===== config.mk =====
export PLATFORM = ihp-sg13g2
export DESIGN_NAME = ascii_seg_scanner
export DESIGN_NICKNAME = d
export VERILOG_FILES = /design/src/rtl/seg_pkg.sv /design/src/rtl/ascii_seg_rom.sv /design/src/rtl/ascii_seg_scanner.sv
export SDC_FILE = /design/constraint.sdc
export NUM_CORES = 1
export LEC_CHECK = 0
export BUFFER_PORTS_ARGS = -buffer_cell sg13g2_buf_2
export CORE_MARGIN = 20
export CORE_UTILIZATION = 50
export CTS_CLUSTER_DIAMETER = 150
export DETAILED_ROUTE_END_ITERATION = 6
export PLACE_DENSITY = 0.8
export RECOVER_POWER = 25
export SYNTH_ARGS = -nofsm -noshare
export SYNTH_HDL_FRONTEND = slang
export SYNTH_HIERARCHICAL = 1
export SYNTH_SLANG_ARGS = --single-unit

===== constraint.sdc =====
create_clock -name clk -period 3.15 [get_ports clk]
set_clock_uncertainty 0.1 [all_clocks]
set_input_delay 0.315 -clock clk [delete_from_list [all_inputs] [get_ports clk]]
set_output_delay 0.315 -clock clk [all_outputs]
set_load 0.01 [all_outputs]

===== src/rtl/seg_pkg.sv =====
// Shared constants for the ASCII 7-segment scanner: segment patterns, ASCII codes, blink phase.
package seg_pkg;

  localparam logic [7:0] SEG_BLANK   = 8'hFF;
  localparam logic [7:0] SEG_DASH    = 8'hFD;
  localparam logic [7:0] ASCII_SPACE = 8'h20;
  localparam logic [7:0] ASCII_DASH  = 8'h2D;

  // Active-low {a,b,c,d,e,f,g,dp} for hex digits; element 0 is '0', element 15 is 'F'.
  localparam logic [15:0][7:0] SEG_HEX = {
    8'h71, 8'h61, 8'h85, 8'hE5, 8'hC1, 8'h11, 8'h09, 8'h01,
    8'h1F, 8'h41, 8'h49, 8'h99, 8'h0D, 8'h25, 8'h9F, 8'h03
  };

  typedef enum logic {
    BLINK_ON  = 1'b0,
    BLINK_OFF = 1'b1
  } blink_phase_e;

endpackage


===== src/rtl/ascii_seg_rom.sv =====
// Combinational ASCII -> active-low segment decode; unknown codes map to blank.
module ascii_seg_rom
  import seg_pkg::*;
(
  input  logic [7:0] ascii,
  output logic [7:0] segs
);

  always_comb begin
    segs = SEG_BLANK;
    if (ascii >= 8'h30 && ascii <= 8'h39) begin
      segs = SEG_HEX[4'(ascii - 8'h30)];
    end else if (ascii >= 8'h41 && ascii <= 8'h46) begin
      segs = SEG_HEX[4'(ascii - 8'h37)];
    end else if (ascii >= 8'h61 && ascii <= 8'h66) begin
      segs = SEG_HEX[4'(ascii - 8'h57)];
    end else if (ascii == ASCII_DASH) begin
      segs = SEG_DASH;
    end
  end

endmodule


===== src/rtl/ascii_seg_scanner.sv =====
// Time-multiplexed 7-segment driver: ASCII character buffer, round-robin digit scan,
// per-digit decimal point and blink, and an all-off guard window at each slot start.
module ascii_seg_scanner
  import seg_pkg::*;
#(
  parameter int NUM_DIGITS = 8,
  parameter int SCAN_DIV   = 100000,
  parameter int GUARD      = 500,
  parameter int BLINK_DIV  = 50,
  localparam int AW        = $clog2(NUM_DIGITS)
) (
  input  logic                  clk,
  input  logic                  rst,
  input  logic                  en,
  input  logic                  wr_en,
  input  logic [AW-1:0]         wr_addr,
  input  logic [7:0]            wr_data,
  input  logic [NUM_DIGITS-1:0] dp_mask,
  input  logic [NUM_DIGITS-1:0] blink_mask,
  output logic [7:0]            SEGS,
  output logic [NUM_DIGITS-1:0] DN,
  output logic [AW-1:0]         scan_idx
);

  localparam int CW = $clog2(SCAN_DIV);
  localparam int FW = (BLINK_DIV > 1) ? $clog2(BLINK_DIV) : 1;

  logic [CW-1:0]         slot_cnt;
  logic [AW-1:0]         idx_q;
  logic [FW-1:0]         frame_cnt;
  blink_phase_e          phase_q;
  logic [7:0]            char_buf [NUM_DIGITS];
  logic [7:0]            segs_q;
  logic [NUM_DIGITS-1:0] dn_q;

  logic [7:0]            rom_segs;
  logic [7:0]            seg_next;
  logic [NUM_DIGITS-1:0] dn_next;
  logic                  slot_end;
  logic                  last_digit;
  logic                  in_guard;
  logic                  wr_ok;

  // Write port: wr_en is a fire-and-forget strobe with no ready; every strobed cycle
  // with an in-range wr_addr commits wr_data at that edge, out-of-range is dropped.
  assign wr_ok      = 32'(wr_addr) < NUM_DIGITS;
  assign slot_end   = (slot_cnt == CW'(SCAN_DIV - 1));
  assign last_digit = (idx_q == AW'(NUM_DIGITS - 1));
  assign in_guard   = (GUARD > 0) && (slot_cnt < CW'(GUARD));

  ascii_seg_rom u_rom (
    .ascii (char_buf[idx_q]),
    .segs  (rom_segs)
  );

  always_comb begin
    dn_next        = '1;
    dn_next[idx_q] = 1'b0;
    seg_next       = rom_segs;
    if (dp_mask[idx_q]) seg_next[0] = 1'b0;
    if (blink_mask[idx_q] && phase_q == BLINK_OFF) seg_next = SEG_BLANK;
    if (in_guard) begin
      seg_next = SEG_BLANK;
      dn_next  = '1;
    end
  end

  always_ff @(posedge clk) begin
    if (rst) begin
      slot_cnt  <= '0;
      idx_q     <= '0;
      frame_cnt <= '0;
      phase_q   <= BLINK_ON;
      segs_q    <= SEG_BLANK;
      dn_q      <= '1;
      for (int i = 0; i < NUM_DIGITS; i++) char_buf[i] <= ASCII_SPACE;
    end else begin
      if (wr_en && wr_ok) char_buf[wr_addr] <= wr_data;
      if (en) begin
        segs_q <= seg_next;
        dn_q   <= dn_next;
        if (slot_end) begin
          slot_cnt <= '0;
          idx_q    <= last_digit ? '0 : idx_q + 1'b1;
          // A frame completes when the last digit's slot ends.
          if (last_digit) begin
            if (frame_cnt == FW'(BLINK_DIV - 1)) begin
              frame_cnt <= '0;
              phase_q   <= (phase_q == BLINK_ON) ? BLINK_OFF : BLINK_ON;
            end else begin
              frame_cnt <= frame_cnt + 1'b1;
            end
          end
        end else begin
          slot_cnt <= slot_cnt + 1'b1;
        end
      end else begin
        segs_q <= SEG_BLANK;
        dn_q   <= '1;
      end
    end
  end

  assign SEGS     = segs_q;
  assign DN       = dn_q;
  assign scan_idx = idx_q;

endmodule


==> summary.md, run 1 <==
| Metric | Value |
|---|---|
| Leak Pwr | approximately 560 nW |
| GR Util All Layers | around 7.4% |
| Initial Util | about 52% |
| Sequential share of the synthesized area | between 50% and 60% |
| TritonRoute pass-1 iters | 5 |
| Fill cells | about 1000 |
| Crit-path most repeated cell | buf_1 |
| Slew Limit Fails | 0 |
| Grt Metal2 use | between 15 and 20% |
| Max rail drop VDD | 0.00364 V |
| Routed len/inst | 23.7 um |
| Cell family with most CP delay | simple AND/OR/NAND/NOR gates |
| Synth top area share | 50.7% |
| Switch share | 14.5% |
| Initial drt markers | slightly above 300 |
| Failing checks | max-fanout violations |
| Die height | ~190 um |
| Antenna violations before repair | 0 |
| CTS Buf Count | 17 |
| Metal4 Usage GRT | less than 1% |
| Setup bufs post-CTS | 0 |
| Final period utilization | between 60 and 70% |
| Internal power | approximately 2.7 mW |
| Hold endpoint | slot_cnt[0] |
| Placed instance count | 754 |
| Most frequent cells after synthesis | 110 x dfrbpq_1, 73 x nand2_1, 71 x o21ai_1, 62 x nand2b_1, 39 x nor2_1 |
| Post-synth top area cell | dfrbpq_1 |
| Post-DP HPWL | ~14 mm |
| Area contributors post-synth | dfrbpq_1 51%, mux4_1 7.2%, o21ai_1 6.1% |
| # setup viols final | 0 |
| Number of hold violations in the final report | 0 |
| Number of buffers added on ports | 49 |
| # nets final | 804 |
| CP cell instances | buf_1, mux4_1, mux2_1, nor2b_2, nand2_1, buf_1, a221oi_1, nand3b_1, or2_1 |
| Mean post-synth cell area | 17.8 um2 |
| Vias in the first global route | roughly 4600 |
| DR vias | about 4600 |
| Top Ports | 50 |
| Yosys reg bits | 110 |
| GR Overflow Total | 0 |
| Pin count of the biggest net entering global routing | 17 |
| Reg clk slew, reported paths | approximately 30 ps |
| Mapped cell area | roughly 11000 um2 |
| FP Rows | 37 |
| First-pass GRT wire length | slightly below 30 mm |
| Later-pin clock latency in the skew report | approximately 300 ps |
| Combinational power share | around 3.4% |
| CTS tree | built |
| Worst setup EP type | flop |
| CTS root buf | buf_8 |
| Setup slack, reg-to-reg | roughly 950 ps |
| Worst Hold Class | input port to flop |
| Slew headroom | between 80% and 90% |
| Number of vias per cell | about 6.0 |
| Setup TNS | 0 ps |
| Final ANT Viol Nets | 0 |
| Chip width | approximately 190 um |
| CP Class | flop to flop |
| DRC | 0 |
| Core box area | 20300 um2 |
| Max Root-Sink Buffers | 2 |
| Cell with the most instances after synthesis | dfrbpq_1 |
| Req. time, crit path | approximately 3200 ps |
| Reg2reg end | SEGS[4] |
| Min Tclk post-route | roughly 2200 ps |
| Max-fanout violation count | 1 |
| CP max FO | 6 |
| Power Dens Cells | between 200 and 300 nW/um2 |
| Post-synth top flop | dfrbpq_1 |
| Fin cells | 773 |
| Crit path arrival time | approximately 2300 ps |
| Post-CTS Hold Buffers | 0 |
| Netlist cell types | 38 |
| Placement Setup Slack | ~1000 ps |
| Slew at the pin closest to its max-slew limit | ~460 ps |
| Flop pwr share | approximately three fifths |
| Reg2Reg Depth | 9 |
| GR peak layer | Metal2 |
| Tapcell count | 0 |
| Clock sink count | 110 |
| Fin Hold WS | approximately 140 ps |
| WL final | ~18 mm |
| CTS H-tree depth | 4 |
| Final Wtd Congestion | roughly 0.48 |
| Switch Pwr | around 0.45 mW |
| # diodes | 0 |
| Fin worst setup slack | ~950 ps |
| Syn. warnings | 4 |
| Hold depth | 3 |
| RSZ-0062 raised after global routing | false |
| Final core utilization | slightly above 60% |
| PostCTS Resize Cnt | 0 |
| Ratio of cells with drive above 1 in the final layout | 8.02% |
| CP Launch Type | flop |
| Area growth, synth to finish | 16.6% |
| Worst hold start | en |
| Metal3 Track Usage GR | between 10% and 20% |
| Die footprint | about 35000 um2 |
| Max Clock Freq | between 400 and 500 MHz |
| Clock network power share | between 30% and 40% |
| Crit path buffers/inverters | 2 |
| Slowest CP cell | dfrbpq_1 |
| Status | complete, but fails checks |
| Max-cap violations | 0 |
| Synth Instances | 598 |
| Slowest stage delay, CP | between 300 and 400 ps |
-- how the worst max path moves through the flow --
stage	to	cells past startpoint	start	slack (ps)
global route	SEGS[4]	9	flop	890
finish	SEGS[4]	9	flop	950
CTS	SEGS[4]	9	flop	990
floorplan	SEGS[4]	9	flop	1320
detailed placement	SEGS[4]	9	flop	1020
global placement	SEGS[4]	9	flop	1120
-- through the flow --
stage,power [mW],instance area (um2)
floorplan,1.97,11400
global placement,2.00,11700
detailed placement,2.00,11700
CTS,3.15,12400
global route,3.20,12400
finish,3.13,12400
-- cell type report --
type	count	area [um2]	area share, %
inverters	15	81.6	0.659
clock inverters	2	10.9	0.0879
tie cells	111	806	6.50
clock buffers	17	749	6.05
multi-input cells	425	4620	37.3
repair buffers	93	733	5.92
flip-flops and latches	110	5390	43.5
-- registers in the layout (all words and copies together), names as in the netlist, named ones only --
register   cells
slot_cnt      17
SEGS           8
phase_q        1
char_buf      64
scan_idx       3
DN             8
frame_cnt      6
-- placed cells by master (no fill, tap or decap), types with 3 or more instances in the layout --
cell,instances
a21o_1,3
a21oi_1,13
a221oi_1,6
a22oi_1,3
and2_1,4
and4_1,3
buf_1,61
buf_16,16
buf_2,32
dfrbpq_1,110
inv_1,17
mux2_1,11
mux4_1,20
nand2_1,74
nand2b_1,63
nand3_1,12
nand3b_1,3
nand4_1,9
nor2_1,44
nor2b_1,8
nor2b_2,4
nor3_1,22
nor3_2,3
nor4_1,5
o21ai_1,71
or2_1,12
tiehi,111
xnor2_1,19
xor2_1,4
-- power groups by stage --
stage,clock [mW],combinational (mW),sequential [mW]
after floorplan,0,0.0780,1.89
after global placement,0,0.0999,1.90
after detailed placement,0,0.104,1.90
after CTS,1.16,0.105,1.88
after global routing,1.20,0.119,1.88
final,1.14,0.107,1.88
-- tightest hold or removal path, cell delays in order --
cell     delay [ps]
buf_2            80
xnor2_1          80
nor2_1           30
-- logic make-up after synthesis --
kind of cell,Yosys count,synth area share [%]
other cells,2,0.137
simple gates,275,22.9
compound gates,96,8.66
mux,31,9.05
xor+xnor,23,3.14
flops,110,50.7
buf+inv,61,5.40
-- per-layer routing --
metal / part of all wire, % / wire [um]
Metal4: 3.9 / 708
Metal5: 0.13 / 24
Metal3: 43 / 7790
Metal2: 53 / 9790
Power figures use the tool's default switching activity.
==> run 2: changes to the inputs <==
Settings changed: ABC_AREA from default to 1, PLACE_DENSITY 0.8 to 0.84.
Clock period 3.15 ns to 1.85 ns, I/O delays scaled along.
==> summary.md, run 2 <==
| Metric | Value |
|---|---|
| First-pass GRT wire length | 28.1 mm (-4.2%) |
| Placed instance count | 830 (+10%) |
| Post-DP HPWL | 13.7 mm (-3.3%) |
| Switch Pwr | 0.763 mW (+69%) |
| Slew at the pin closest to its max-slew limit | 344 ps (-117 ps) |
| Min Tclk post-route | 1770 ps (-423 ps) |
| Number of buffers added on ports | 49 (unchanged) |
| Biggest register | char_buf |
| Top Registers | char_buf: 64 flops, slot_cnt: 17 flops |
| GR Util All Layers | 7.39% (+0.0092 points) |
| # setup viols final | 0 (unchanged) |
| Clock sink count | 110 (unchanged) |
| Worst setup EP type | flop |
| DR vias | 4731 (+2.8%) |
| Max reg flops | 64 (unchanged) |
| Post-CTS Hold Buffers | 0 (unchanged) |
| Antenna violations before repair | 0 (unchanged) |
| TritonRoute pass-1 iters | 4 (-1) |
| # diodes | 0 (unchanged) |
| Syn. warnings | 4 (unchanged) |
| Max Root-Sink Buffers | 2 (unchanged) |
| Tapcell count | 0 (unchanged) |
| Sequential share of the synthesized area | 54.1% (+3.4 points) |
| CTS H-tree depth | 4 (unchanged) |
| Max Clock Freq | 564 MHz (+24%) |
| Internal power | 4.53 mW (+69%) |
| Later-pin clock latency in the skew report | 300 ps (about the same) |
| Status | complete, but fails checks |
| Mean post-synth cell area | 15.0 um2 (-15%) |
| WL final | 18.0 mm (-1.9%) |
| Final period utilization | 95.9% (+26 points) |
| Number of hold violations in the final report | 0 (unchanged) |
| DRC | 0 (unchanged) |
| Clock network power share | 36.6% (about the same) |
| CTS tree | built |
| Flop pwr share | 60.4% (+0.3 points) |
| Initial drt markers | 254 (-18%) |
| Area contributors post-synth | dfrbpq_1 54%, o21ai_1 9.5%, nand2_1 9.2% |
| Power consumption | 5.29 mW (+69%) |
| Yosys reg bits | 110 (unchanged) |
| Power Dens Cells | 438 nW/um2 (+73%) |
| Chip width | 181 um (-2.5%) |
| Top Ports | 50 (unchanged) |
| Most frequent cells after synthesis | 126 x nand2_1, 110 x dfrbpq_1, 104 x o21ai_1, 75 x inv_1, 71 x nor2_1 |
| CP Class | flop to flop |
| Slew headroom | 86.3% (+4.7 points) |
| Post-synth top area cell | dfrbpq_1 |
| Max-cap violations | 0 (unchanged) |
| Synth top area share | 54.1% (+3.4 points) |
| Max rail drop VDD | 0.00600 V (+65%) |
| Max-fanout violation count | 1 (unchanged) |
| Mapped cell area | 9960 um2 (-6.3%) |
| Die height | 181 um (-2.5%) |
| Area growth, synth to finish | 21.2% |
| Slew Limit Fails | 0 (unchanged) |
| RSZ-0062 raised after global routing | true |
| Switch share | 14.4% (-0.030 points) |
| Worst Hold Class | input port to flop |
| Core box area | 19100 um2 (-5.9%) |
| Pin count of the biggest net entering global routing | 17 (unchanged) |
| Leading cell type in the layout, fill and taps excluded | nand2_1 |
| Routed len/inst | 21.1 um (-11%) |
| CP Launch Type | flop |
| Combinational power share | 2.9% (-0.5 points) |
| Post-synth top flop | dfrbpq_1 |
| GR Overflow Total | 0 (unchanged) |
| FP Rows | 36 (-2.7%) |
| Placement Setup Slack | 59.5 ps (-959 ps) |
| Cell with the most instances after synthesis | nand2_1 |
| Netlist cell types | 27 (-29%) |
| Crit path arrival time | 1850 ps (-430 ps) |
| Initial Util | 52.0% (-0.20 points) |
| Failing checks | max-fanout violations |
| CP max FO | 7 (+1) |
| Ratio of cells with drive above 1 in the final layout | 9.14% (+1.1 points) |
| # nets final | 884 (+10%) |
| CTS Buf Count | 17 (unchanged) |
| Die footprint | 32800 um2 (-4.9%) |
| Fin cells | 853 (+10%) |
| Reg clk slew, reported paths | 30 ps (about the same) |
| Number of vias per cell | 5.55 (-6.8%) |
| Synth Instances | 662 (+11%) |
| Fin worst setup slack | 76.3 ps (-877 ps) |
| Leak Pwr | 501 nW (-11%) |
| Vias in the first global route | 4546 (-1.3%) |
| Most frequent cells in the layout | 125 x nand2_1, 111 x tiehi, 110 x dfrbpq_1, 104 x o21ai_1, 77 x inv_1 |
| Req. time, crit path | 1920 ps (-1310 ps) |
| Final ANT Viol Nets | 0 (unchanged) |
| Final Wtd Congestion | 0.499 (+4.6%) |
| CTS root buf | buf_8 |
-- run 2: cell types whose count changed after synthesis, moves of 13 or more --
cell      previous run  this run
mux4_1              20         0
nand2_1             73       126
a22oi_1              3        16
xnor2_1             19         5
a21oi_1             13        37
o21ai_1             71       104
nor2_1              39        71
inv_1               15        75
nand2b_1            62         7
-- run 2: routing by layer --
layer	global-route usage [%]	wire (um)	share of wire, %	vias up
Metal5	0	2	0.011	-
Metal4	0.123	745	4.1	2
Metal3	10.5	6970	39	140
Metal2	20.1	10300	57	2053
Metal1	-	-	-	2536
-- run 2: kinds of logic after synthesis --
| group | count (synthesis) | share of synthesized area [%] |
|---|---|---|
| flops | 110 | 54.1 |
| simple gates | 280 | 22.7 |
| xor+xnor | 8 | 1.17 |
| buf+inv | 96 | 5.70 |
| mux | 7 | 1.28 |
| compound gates | 159 | 14.9 |
| other cells | 2 | 0.146 |
-- run 2: power by group through the flow --
stage | combinational (mW) | clock [mW] | sequential, mW
3_3_place_gp | 0.145 | 0 | 3.23
3_5_place_dp | 0.147 | 0 | 3.23
2_1_floorplan | 0.0946 | 0 | 3.22
4_1_cts | 0.148 | 1.97 | 3.20
5_1_grt | 0.174 | 2.05 | 3.20
6_report | 0.155 | 1.94 | 3.20
-- run 2: final timing paths --
| path | start | end | slack, ps | cells after the start |
|---|---|---|---|---|
| worst min-delay path | en | slot_cnt[0] | 30 | 3 |
| worst min register to register | char_buf[0][3] | char_buf[0][3] | 190 | 2 |
| worst max-delay path | flop | SEGS[7] | 80 | 15 |
| worst max register to register | flop | SEGS[7] | 80 | 15 |
-- run 2: final cells by class --
| cell class | instances | area [um2] |
|---|---|---|
| Sequential cell | 110 | 5390 |
| Tie cell | 111 | 806 |
| Inverter | 80 | 452 |
| Multi-Input combinational cell | 454 | 4000 |
| Clock inverter | 2 | 10.9 |
| Timing Repair Buffer | 79 | 664 |
| Clock buffer | 17 | 749 |
| Fill cell | 995 | 7060 |
-- run 2: repair_timing --
action,CTS,global route
setup endpoints to repair,0,7
setup buffers,0,4
endpoints found under the hold margin,0,0
resized for setup,0,13
-- run 2: critical path, cell delays in order (launching register included) --
cell      delay [ps]
dfrbpq_1         210
inv_1             90
buf_8            100
buf_2            110
a21oi_1           90
o21ai_1           60
o21ai_1           90
mux2_2           190
buf_1            100
xor2_1           110
nor2_1           110
nand2_1          100
nand2_1           50
nor2b_1           30
nor2b_1           50
nand2b_1          70
-- run 2: per-stage QoR --
stage | cell area, um2 | utilization, % | TNS [ps] | hold slack (ps)
3_3_place_gp | 11300 | 59.0 | 0 | 178
6_report | 12100 | 63.1 | 0 | 27.6
2_1_floorplan | 10800 | - | 0 | 168
3_5_place_dp | 11300 | 59.0 | 0 | 182
5_1_grt | 12100 | 63.1 | -160 | 31.6
4_1_cts | 12000 | 63.0 | 0 | 16.7
==> run 3: changes to the inputs <==
Settings changed: CORE_UTILIZATION 50 to 45, CTS_CLUSTER_SIZE from default to 7, PLACE_DENSITY 0.84 to 0.77.
==> summary.md, run 3 (synthesized netlist as in run 2, its figures left out) <==
| Metric | Value |
|---|---|
| Status | complete, but fails checks |
| Failing checks | max-fanout violations |
| Clock sink count | 110 (unchanged) |
| Max Clock Freq | 573 MHz (+1.6%) |
| CTS H-tree depth | 4 (unchanged) |
| Post-DP HPWL | 13.8 mm (+0.59%) |
| Worst Hold Class | input port to flop |
| First-pass GRT wire length | 28.7 mm (+2.0%) |
| WL final | 18.3 mm (+2.0%) |
| Die height | 189 um (+4.2%) |
| Core box area | 21300 um2 (+11%) |
| Antenna violations before repair | 0 (unchanged) |
| Max-fanout violation count | 1 (unchanged) |
| Crit-path most repeated cell | o21ai_1 |
| DR vias | 4675 (-1.2%) |
| Number of hold violations in the final report | 0 (unchanged) |
| Power consumption | 5.31 mW (+0.39%) |
| Final Wtd Congestion | 0.468 (-6.4%) |
| Placement Setup Slack | 140 ps (+80.5 ps) |
| Fin worst setup slack | 104 ps (+28.1 ps) |
| Later-pin clock latency in the skew report | 290 ps (about the same) |
| CP max FO | 8 (+1) |
| TritonRoute pass-1 iters | 4 (unchanged) |
| Placed instance count | 832 (+0.24%) |
| Chip width | 189 um (+4.2%) |
| Grt Metal2 use | 18.5% (-1.6 points) |
| Slowest CP cell | nand4_1 |
| Reg clk slew, reported paths | 30 ps (about the same) |
| # nets final | 883 (-0.11%) |
| Slowest stage delay, CP | 210 ps (about the same) |
| Wl on Metal2 | 10.0 mm (-2.1%) |
| Final ANT Viol Nets | 0 (unchanged) |
| Power Dens Cells | 442 nW/um2 (+0.82%) |
| Most frequent cells in the layout | 127 x nand2_1, 111 x tiehi, 110 x dfrbpq_1, 104 x o21ai_1, 77 x inv_1 |
| Final core utilization | 56.4% (-6.7 points) |
| Min Tclk post-route | 1750 ps (-28.1 ps) |
| Leading cell type in the layout, fill and taps excluded | nand2_1 |
| Max-cap violations | 0 (unchanged) |
| # diodes | 0 (unchanged) |
| Metal3 Track Usage GR | 10.1% (-0.37 points) |
| Initial Util | 46.7% (-5.3 points) |
| Post-CTS Hold Buffers | 0 (unchanged) |
| GR Util All Layers | 6.92% (-0.48 points) |
| CP cell instances | inv_1, buf_2, buf_1, a21oi_1, o21ai_1, o21ai_1, mux2_1, inv_4, nand4_1, nor2b_2, nand2_1, nor2b_1, nand2b_1 |
| Req. time, crit path | 1910 ps (about the same) |
| Pin count of the biggest net entering global routing | 17 (unchanged) |
| Cell family with most CP delay | simple AND/OR/NAND/NOR gates |
| Slew Limit Fails | 0 (unchanged) |
| Slew at the pin closest to its max-slew limit | 356 ps (+12.4 ps) |
| Top Registers | char_buf: 64 flops, slot_cnt: 17 flops |
| Die footprint | 35600 um2 (+8.6%) |
| Worst setup EP type | flop |
| Finished Cell Area | 12000 um2 (-0.42%) |
| Crit path buffers/inverters | 4 (unchanged) |
| Routed len/inst | 21.5 um (+2.1%) |
| DRC | 0 (unchanged) |
| Biggest register | char_buf |
| CP Launch Type | flop |
| Crit path arrival time | 1810 ps (-40 ps) |
| Slew headroom | 85.8% (-0.50 points) |
| CTS tree | built |
| Max rail drop VDD | 0.00970 V (+62%) |
| Number of buffers added on ports | 49 (unchanged) |
| FP Rows | 38 (+5.6%) |
| CP Class | flop to flop |
| CTS Buf Count | 17 (unchanged) |
| Setup TNS | 0 ps (unchanged) |
| Tapcell count | 0 (unchanged) |
| Vias in the first global route | 4533 (-0.29%) |
| Max reg flops | 64 (unchanged) |
| Initial drt markers | 240 (-5.5%) |
| GR Overflow Total | 0 (unchanged) |
| Top Ports | 50 (unchanged) |
| Ratio of cells with drive above 1 in the final layout | 8.33% (-0.81 points) |
| Metal3 wire length | 7.36 mm (+5.6%) |
| Number of vias per cell | 5.49 (-1.1%) |
| Metal4 Usage GRT | 0% (-0.12 points) |
| Area growth, synth to finish | 20.7% |
| Metal4 Wirelength | 930 um (+25%) |
| Max Root-Sink Buffers | 2 (unchanged) |
| Final period utilization | 94.4% (-1.5 points) |
| Leak Pwr | 637 nW (+27%) |
| CTS root buf | buf_8 |
| # setup viols final | 0 (unchanged) |
| Fin cells | 852 (-0.12%) |
| Placed Instance Area | 11300 um2 (unchanged) |
| Fin Hold WS | 36.9 ps (+9.26 ps) |
| GR peak layer | Metal2 |
-- run 3: cell count changes in the layout (fill, tap and decap cells not counted) --
cell | before | now
buf_2 | 33 | 35
mux2_2 | 5 | 2
mux2_1 | 2 | 5
buf_8 | 2 | 1
buf_4 | 2 | 0
nand2_2 | 5 | 3
nor2_1 | 70 | 71
nand2_1 | 125 | 127
nor2_2 | 4 | 3
-- run 3: repair_timing --
item | 4_1_cts | 5_1_grt
endpoints found under the setup margin | 0 | 6
gates resized for setup | 0 | 4
setup buffers | 0 | 1
-- run 3: worst paths after layout --
kind / cells after the start / slack, ps / from / end
worst max-delay path: 13 / 100 / flop / SEGS[7]
worst min-delay path: 3 / 40 / en / slot_cnt[0]
worst max register to register: 13 / 100 / flop / SEGS[7]
worst min register to register: 2 / 190 / char_buf[1][3] / char_buf[1][3]
-- run 3: layout make-up --
type,instances,area (um2)
repair buffers,78,630
inverters,80,452
multi-input cells,454,3990
clock inverters,2,10.9
tie cells,111,806
fillers,1173,9280
flip-flops and latches,110,5390
clock buffers,17,749
-- run 3: metal layers --
metal	part of all wire, %	vias up
Metal2	55	2039
Metal4	5.1	0
Metal1	-	2533
Metal5	0	-
Metal3	40	103
-- run 3: report_power, final --
part	switching, mW	internal [mW]
registers	0.0114	3.19
clock network	0.664	1.30
logic	0.109	0.0434
-- run 3: worst register-to-register path: cells and delay by family, from the launching register on --
kind,cells,stage delay [ps]
DFF,1,190
AOI/OAI and AO/OA,3,210
muxes,1,170
buffers and inverters,4,410
and+or+nand+nor,5,550
